## src/rtl/syzygy_dac_sweep_dds.sv

```systemverilog
// ----------------------------------------------------------------------------
// syzygy_dac_sweep_dds
//
// Multi-channel DDS waveform generator with per-channel start/stop frequency
// sweeps (chirps), feeding offset-binary samples to the SYZYGY DAC PHY.
//
// Ports
//   clk         system clock
//   reset       asynchronous, active-high reset
//   dis_out     forces every output to mid-scale; accumulators keep running
//   dac_ready   DAC init complete; outputs held at mid-scale while low
//   cfg_wr      one-cycle config write strobe. There is no back-pressure: a
//               write is accepted on every cycle cfg_wr is high. Out-of-range
//               channel or address values are dropped.
//   cfg_ch      target channel
//   cfg_addr    0 FSTART, 1 FSTOP, 2 FSTEP, 3 DWELL, 4 CTRL
//   cfg_data    write data (CTRL: [1:0] mode, [2] sweep_en, [3] loop,
//               [16 +: DATA_W] ampl)
//   start       per-channel start/restart pulse (wins over stop)
//   stop        per-channel stop pulse
//   data        samples, channel n at [n*DATA_W +: DATA_W]
//   running     channel not IDLE
//   sweep_done  one-cycle pulse when a sweep reaches FSTOP
//   state_dbg   per-channel FSM state, 2 bits per channel
//               (0 IDLE, 1 RUN, 2 SWEEP, 3 HOLD)
//
// Optional: define SYZYGY_DAC_DITHER_EN to add a 1-LSB LFSR dither to
// active channels.
// ----------------------------------------------------------------------------
module syzygy_dac_sweep_dds #(
   parameter int NUM_CH = 2,
   parameter int CH_AW  = 1,
   parameter int DATA_W = 12,
   parameter int ACC_W  = 32
) (
   input  logic                     clk,
   input  logic                     reset,
   input  logic                     dis_out,
   input  logic                     dac_ready,
   input  logic                     cfg_wr,
   input  logic [CH_AW-1:0]         cfg_ch,
   input  logic [2:0]               cfg_addr,
   input  logic [ACC_W-1:0]         cfg_data,
   input  logic [NUM_CH-1:0]        start,
   input  logic [NUM_CH-1:0]        stop,
   output logic [NUM_CH*DATA_W-1:0] data,
   output logic [NUM_CH-1:0]        running,
   output logic [NUM_CH-1:0]        sweep_done,
   output logic [2*NUM_CH-1:0]      state_dbg
);

   localparam int PW = 2*DATA_W + 2;
   localparam logic [DATA_W-1:0] MID = {1'b1, {(DATA_W-1){1'b0}}};

   typedef enum logic [1:0] {
      ST_IDLE  = 2'd0,
      ST_RUN   = 2'd1,
      ST_SWEEP = 2'd2,
      ST_HOLD  = 2'd3
   } state_e;

   logic gate;
   assign gate = dis_out | ~dac_ready;

   logic dith;
`ifdef SYZYGY_DAC_DITHER_EN
   // Fibonacci LFSR, taps 16,14,13,11, shared by all channels.
   logic [15:0] lfsr_q, lfsr_d;
   always_comb lfsr_d = {lfsr_q[14:0], lfsr_q[15] ^ lfsr_q[13] ^ lfsr_q[12] ^ lfsr_q[10]};
   always_ff @(posedge clk or posedge reset) begin
      if (reset) lfsr_q <= 16'hACE1;
      else       lfsr_q <= lfsr_d;
   end
   assign dith = lfsr_q[0];
`else
   assign dith = 1'b0;
`endif

   for (genvar n = 0; n < NUM_CH; n++) begin : g_ch
      // Shadow registers written by the host.
      logic [ACC_W-1:0]  fstart_s_q, fstop_s_q, fstep_s_q, dwell_s_q;
      logic [1:0]        mode_s_q;
      logic              sweep_s_q, loop_s_q;
      logic [DATA_W-1:0] ampl_s_q;
      // Active copies, latched on start.
      logic [ACC_W-1:0]  fstart_q, fstop_q, fstep_q, dwell_q;
      logic [1:0]        mode_q;
      logic              loop_q;
      logic [DATA_W-1:0] ampl_q;
      // Channel state.
      state_e            state_q, state_d;
      logic [ACC_W-1:0]  acc_q, acc_d, inc_q, inc_d, dcnt_q, dcnt_d;
      logic              done_q, done_d;
      logic [ACC_W:0]    nxt;
      logic              wr;
      // Waveform pipeline.
      logic [DATA_W-1:0] p, wave_d, wave_q, out_d, data_q;
      logic              act_q;
      logic signed [DATA_W:0] s;
      logic signed [PW-1:0]   prod, tot;

      assign wr = cfg_wr && (cfg_ch == CH_AW'(n));

      always_ff @(posedge clk or posedge reset) begin
         if (reset) begin
            fstart_s_q <= '0; fstop_s_q <= '0; fstep_s_q <= '0; dwell_s_q <= '0;
            mode_s_q   <= '0; sweep_s_q <= 1'b0; loop_s_q <= 1'b0; ampl_s_q <= '0;
         end else if (wr) begin
            case (cfg_addr)
               3'd0: fstart_s_q <= cfg_data;
               3'd1: fstop_s_q  <= cfg_data;
               3'd2: fstep_s_q  <= cfg_data;
               3'd3: dwell_s_q  <= cfg_data;
               3'd4: begin
                  mode_s_q  <= cfg_data[1:0];
                  sweep_s_q <= cfg_data[2];
                  loop_s_q  <= cfg_data[3];
                  ampl_s_q  <= cfg_data[16 +: DATA_W];
               end
               default: ;
            endcase
         end
      end

      always_ff @(posedge clk or posedge reset) begin
         if (reset) begin
            fstart_q <= '0; fstop_q <= '0; fstep_q <= '0; dwell_q <= '0;
            mode_q   <= '0; loop_q  <= 1'b0; ampl_q <= '0;
         end else if (start[n]) begin
            fstart_q <= fstart_s_q; fstop_q <= fstop_s_q;
            fstep_q  <= fstep_s_q;  dwell_q <= dwell_s_q;
            mode_q   <= mode_s_q;   loop_q  <= loop_s_q; ampl_q <= ampl_s_q;
         end
      end

      always_comb begin
         state_d = state_q;
         acc_d   = acc_q;
         inc_d   = inc_q;
         dcnt_d  = dcnt_q;
         done_d  = 1'b0;
         // One extra bit so a wrap past 2^ACC_W counts as reaching FSTOP.
         nxt     = {1'b0, inc_q} + {1'b0, fstep_q};
         if (start[n]) begin
            // Shadows are latched this same edge, so read them directly.
            acc_d   = '0;
            inc_d   = fstart_s_q;
            dcnt_d  = '0;
            state_d = sweep_s_q ? ST_SWEEP : ST_RUN;
         end else if (stop[n]) begin
            state_d = ST_IDLE;
         end else begin
            case (state_q)
               ST_RUN, ST_HOLD: acc_d = acc_q + inc_q;
               ST_SWEEP: begin
                  acc_d = acc_q + inc_q;
                  if (dcnt_q == dwell_q) begin
                     dcnt_d = '0;
                     if (nxt[ACC_W] || (nxt[ACC_W-1:0] >= fstop_q)) begin
                        done_d = 1'b1;
                        if (loop_q) begin
                           inc_d = fstart_q;
                        end else begin
                           inc_d   = fstop_q;
                           state_d = ST_HOLD;
                        end
                     end else begin
                        inc_d = nxt[ACC_W-1:0];
                     end
                  end else begin
                     dcnt_d = dcnt_q + ACC_W'(1);
                  end
               end
               default: ;
            endcase
         end
      end

      always_ff @(posedge clk or posedge reset) begin
         if (reset) begin
            state_q <= ST_IDLE;
            acc_q   <= '0;
            inc_q   <= '0;
            dcnt_q  <= '0;
            done_q  <= 1'b0;
         end else begin
            state_q <= state_d;
            acc_q   <= acc_d;
            inc_q   <= inc_d;
            dcnt_q  <= dcnt_d;
            done_q  <= done_d;
         end
      end

      assign p = acc_q[ACC_W-1 -: DATA_W];

      always_comb begin
         case (mode_q)
            2'd0:    wave_d = p;
            2'd1:    wave_d = p[DATA_W-1] ? ~{p[DATA_W-2:0], 1'b0} : {p[DATA_W-2:0], 1'b0};
            2'd2:    wave_d = {DATA_W{p[DATA_W-1]}};
            default: wave_d = MID;
         endcase
      end

      // out = mid + floor((w - mid) * ampl / 2^DATA_W) (+ dither), clamped.
      always_comb begin
         s    = $signed({1'b0, wave_q}) - $signed({1'b0, MID});
         prod = PW'(s) * PW'($signed({1'b0, ampl_q}));
         tot  = (prod >>> DATA_W) + $signed({{(PW-DATA_W){1'b0}}, MID})
                + $signed({{(PW-1){1'b0}}, dith});
         if (tot[PW-1])               out_d = '0;
         else if (|tot[PW-2:DATA_W])  out_d = '1;
         else                         out_d = tot[DATA_W-1:0];
      end

      // act_q travels with wave_q so a freshly started channel never shows
      // a stale waveform sample.
      always_ff @(posedge clk or posedge reset) begin
         if (reset) begin
            wave_q <= '0;
            act_q  <= 1'b0;
            data_q <= MID;
         end else begin
            wave_q <= wave_d;
            act_q  <= (state_q != ST_IDLE);
            data_q <= (act_q && !gate) ? out_d : MID;
         end
      end

      assign data[n*DATA_W +: DATA_W] = data_q;
      assign running[n]               = (state_q != ST_IDLE);
      assign sweep_done[n]            = done_q;
      assign state_dbg[2*n +: 2]      = state_q;
   end

endmodule
```

## config.mk

```make
export PLATFORM = ihp-sg13g2
export DESIGN_NAME = syzygy_dac_sweep_dds
export DESIGN_NICKNAME = d
export VERILOG_FILES = /design/src/rtl/syzygy_dac_sweep_dds.sv
export SDC_FILE = /design/constraint.sdc
export NUM_CORES = 2
export LEC_CHECK = 0
export ABC_CLOCK_PERIOD_IN_PS = 24000
export BUFFER_PORTS_ARGS = -buffer_cell sg13g2_buf_2
export CORE_UTILIZATION = 64
export DETAILED_ROUTE_END_ITERATION = 7
export PLACE_DENSITY = 0.83
export REMOVE_ABC_BUFFERS = 1
export SYNTH_ARGS = -nofsm -noshare
export SYNTH_HDL_FRONTEND = slang
export SYNTH_SLANG_ARGS = --single-unit
```

## constraint.sdc

```tcl
create_clock -name clk -period 24 [get_ports clk]
set_clock_uncertainty 0.15 [all_clocks]
set_input_delay 4.8 -clock clk [delete_from_list [all_inputs] [get_ports clk]]
set_output_delay 4.8 -clock clk [all_outputs]
set_load 0.02 [all_outputs]
```

==> results_dict.tcl <==
set metrics [dict create \
    status "finished, violations left" \
    violations "fanout limit" \
    final.fill_count 7023 \
    yosysWarnings 1 \
    dr_wl_metal3_mm 77.5 \
    setup_viol 0 \
    die_area_mm2 0.185 \
    cts_setup_buffers 0 \
    grt_usage_pct 12.8 \
    fin_crit_sh_pct 34.9 \
    worstSetupPathType "in -> reg" \
    cts.sinks 822 \
    tap-cell-count 0 \
    routed_wirelength_mm 186 \
    initial_utilization_pct 64.4 \
    rsz0062_at_grt "no" \
    ctsResizeCount 0 \
    rows 104 \
    area_growth_pct 4.30 \
    synth_comb_area_leader "simple AND/OR/NAND/NOR gates" \
    max_slew_margin_pct 52.4 \
    avgViaCountPerCell 6.78 \
    critPathCaptureType "register" \
    top_layer "Metal5" \
    cp-start-kind "primary input" \
    clk_pin_slew_ps 30 \
    cp_slowest_stage_delay_ps 200 \
    fin_setup_tns_ps 0 \
    cts.htree.levels 4 \
    ys_seq_area_share_pct 40.3 \
    required_ps 24090 \
    cp.arrival_ps 8460 \
    period_needed_ps 8370 \
    cts_tree "done" \
    gr-total-overflow 0 \
    final_hold_viol_count 0 \
    finalNetCount 6559 \
    synth.area.top_cells "dfrbpq_1 (40%), mux2_1 (11%), xnor2_1 (8.8%)" \
    slowest_stage "nor2_1" \
    vias 44200 \
    cellPowerDensity_mw_per_mm2 63.6 \
    wl_metal2_mm 96.8 \
    fin_util_pct 67.1 \
    synth_area_mm2 0.0998 \
    max_slew.worst_pin.slew_ps 1190 \
    ir_drop_mv 3.33 \
    drt_iter0_drc 3014 \
    cts.path.max_buffers 3 \
    synth_top_cell_by_area "dfrbpq_1" \
    leakagePower_nw 3900 \
    setup_slack_ps 15630 \
    die_y_um 430 \
    synth_cell_types 34 \
    synth.ff_latch_count 822 \
    die_x_um 430 \
    grt_pass1_vias 42900 \
    cp_max_fo 4 \
    drv_cap 0 \
    dp_hpwl_mm 137 \
    grt_max_degree 17 \
    clock_latency_ps 360 \
    synthXorXnorAreaFrac_pct 12.5 \
    synth-simple-area-share_pct 17.3 \
    routedWlPerCell_um 28.5 \
    antenna_found_initial 0 \
    drv_fanout 1 \
    synthMuxAreaShare_pct 10.5 \
    io-pin-count 77 \
    ctsRootBufferMaster "buf_16" \
    synth_compound_area_share_pct 12.2 \
    port_buffers 76 \
    netlist_instances 6483 \
    crit_top_cell "nor2_1" \
    routabilityCongestion 0.494 \
    holdWs_ps 121 \
    drc_errors 0 \
    grt_pass1_wl_mm 292 \
    numCtsBuffers 120 \
    diodes 0 \
    layout-drive-gt1-share_pct 3.47 \
    hold_buffers 0 \
    fp.coreArea_mm2 0.155 \
    drv_slew 0 \
    detail-route-antenna-nets 0 \
    hold_class "reg -> reg" \
    syn_avg_cell_area_um2 15.4 \
    yosysTopAreaCellShare_pct 40.3 \
    dr_wl_metal4_mm 11.7 \
    firstDrtPassIters 5 \
    max_freq_mhz 119 \
    pre_cts_slack_ps 15610 \
]
## flip-flops by register name (all words and copies together) (netlist names), 4 cells and up
| name | cells |
|---|---|
| g_ch.acc_q | 64 |
| g_ch.dcnt_q | 64 |
| g_ch.dwell_q | 64 |
| g_ch.dwell_s_q | 64 |
| g_ch.fstart_q | 64 |
| g_ch.fstart_s_q | 64 |
| g_ch.fstep_q | 64 |
| g_ch.fstep_s_q | 64 |
| g_ch.fstop_q | 64 |
| g_ch.fstop_s_q | 64 |
| g_ch.inc_q | 64 |
| g_ch.ampl_q | 24 |
| g_ch.ampl_s_q | 24 |
| g_ch.data_q | 24 |
| g_ch.wave_q | 24 |
| g_ch.mode_q | 4 |
| g_ch.mode_s_q | 4 |
| g_ch.state_q | 4 |
## area by class of cell
type | count | area, um^2 | share of cell area (%)
Clock buffer | 129 | 5850 | 5.62
Clock inverter | 1 | 7.26 | 0.00697
Inverter | 206 | 1120 | 1.08
Multi-Input combinational cell | 4771 | 52400 | 50.3
Sequential cell | 822 | 40300 | 38.7
Timing Repair Buffer | 593 | 4440 | 4.27
## synthesized netlist by cell type
library cell / number
nor4_2: 5
a21oi_2: 6
or4_1: 7
nand3_1: 87
a21o_1: 75
or3_1: 15
a22oi_1: 150
buf_4: 47
nand2b_1: 127
buf_8: 29
and2_1: 122
and4_1: 10
dfrbpq_1: 822
mux2_1: 578
or2_1: 127
o21ai_1: 645
xnor2_1: 605
nand4_1: 59
inv_1: 206
nor4_1: 32
nor2_2: 4
buf_16: 1
nor2b_1: 88
nand2_1: 736
buf_2: 108
a21oi_1: 295
nor3_1: 86
nand3b_1: 26
xor2_1: 254
nor2_1: 536
a221oi_1: 70
and3_1: 21
nand2_2: 5
buf_1: 499
## placed cells by master (no fill, tap or decap), types with 75 or more instances in the layout
cell and n:
nand3_1 87, nor2_1 536, nand2_1 736, a22oi_1 150, buf_16 129, or2_1 127
a21o_1 75, buf_2 76, and2_1 122, nor3_1 86, xor2_1 254, mux2_1 578
nand2b_1 127, o21ai_1 645, inv_1 206, nor2b_1 88, dfrbpq_1 822, buf_1 517
xnor2_1 605, a21oi_1 295
## metrics by stage
| step | std cells | area [um^2] | total power, W |
|---|---|---|---|
| 3_3_place_gp | 6392 | 98200 | 0.00525 |
| 4_1_cts | 6522 | 104000 | 0.00659 |
| 3_5_place_dp | 6392 | 98200 | 0.00537 |
| 6_report | 6522 | 104000 | 0.00662 |
| 5_1_grt | 6522 | 104000 | 0.00701 |
| 2_1_floorplan | 5799 | 93800 | 0.00488 |
## critical path, delay by kind of cell
family	cells	cell delay, ps
compound gates	1	90
buf+inv	1	70
simple gates	22	3360
xor+xnor	1	130
## path summary, 6_finish.rpt
check	start	to	slack (ps)	depth (start not counted)
max	stop[1]	g_ch[1].dcnt_q[30]	15630	25
min	g_ch[0].ampl_s_q[3]	g_ch[0].ampl_q[3]	120	2
max reg2reg	g_ch[1].inc_q[10]	g_ch[1].inc_q[18]	18390	29
min reg2reg	g_ch[0].ampl_s_q[3]	g_ch[0].ampl_q[3]	120	2
max in group asynchronous	reset	g_ch[1].fstep_q[0]	17190	9
min in group asynchronous	reset	g_ch[0].inc_q[2]	4660	2
## routing by layer
layer   global-route usage, %  vias to the layer above
Metal5                      0                        -
Metal4                  0.884                       17
Metal3                   19.1                     1693
Metal2                   32.4                    20300
Metal1                      -                    22200
## kinds of logic after synthesis
kind of cell / Yosys count
buffers and inverters: 890
xor gates and xnor gates: 859
AOI/OAI and AO/OA: 1241
muxes: 578
DFF: 822
and+or+nand+nor: 2093
## power by group
part / switching, W / internal [W] / total (W)
Clock: 0.000412 / 0.000779 / 0.00119
Combinational: 0.00165 / 0.00127 / 0.00293
Sequential: 0.000216 / 0.00228 / 0.00250
Total: 0.00228 / 0.00434 / 0.00662
No activity file was read; power rests on OpenSTA's default activity.
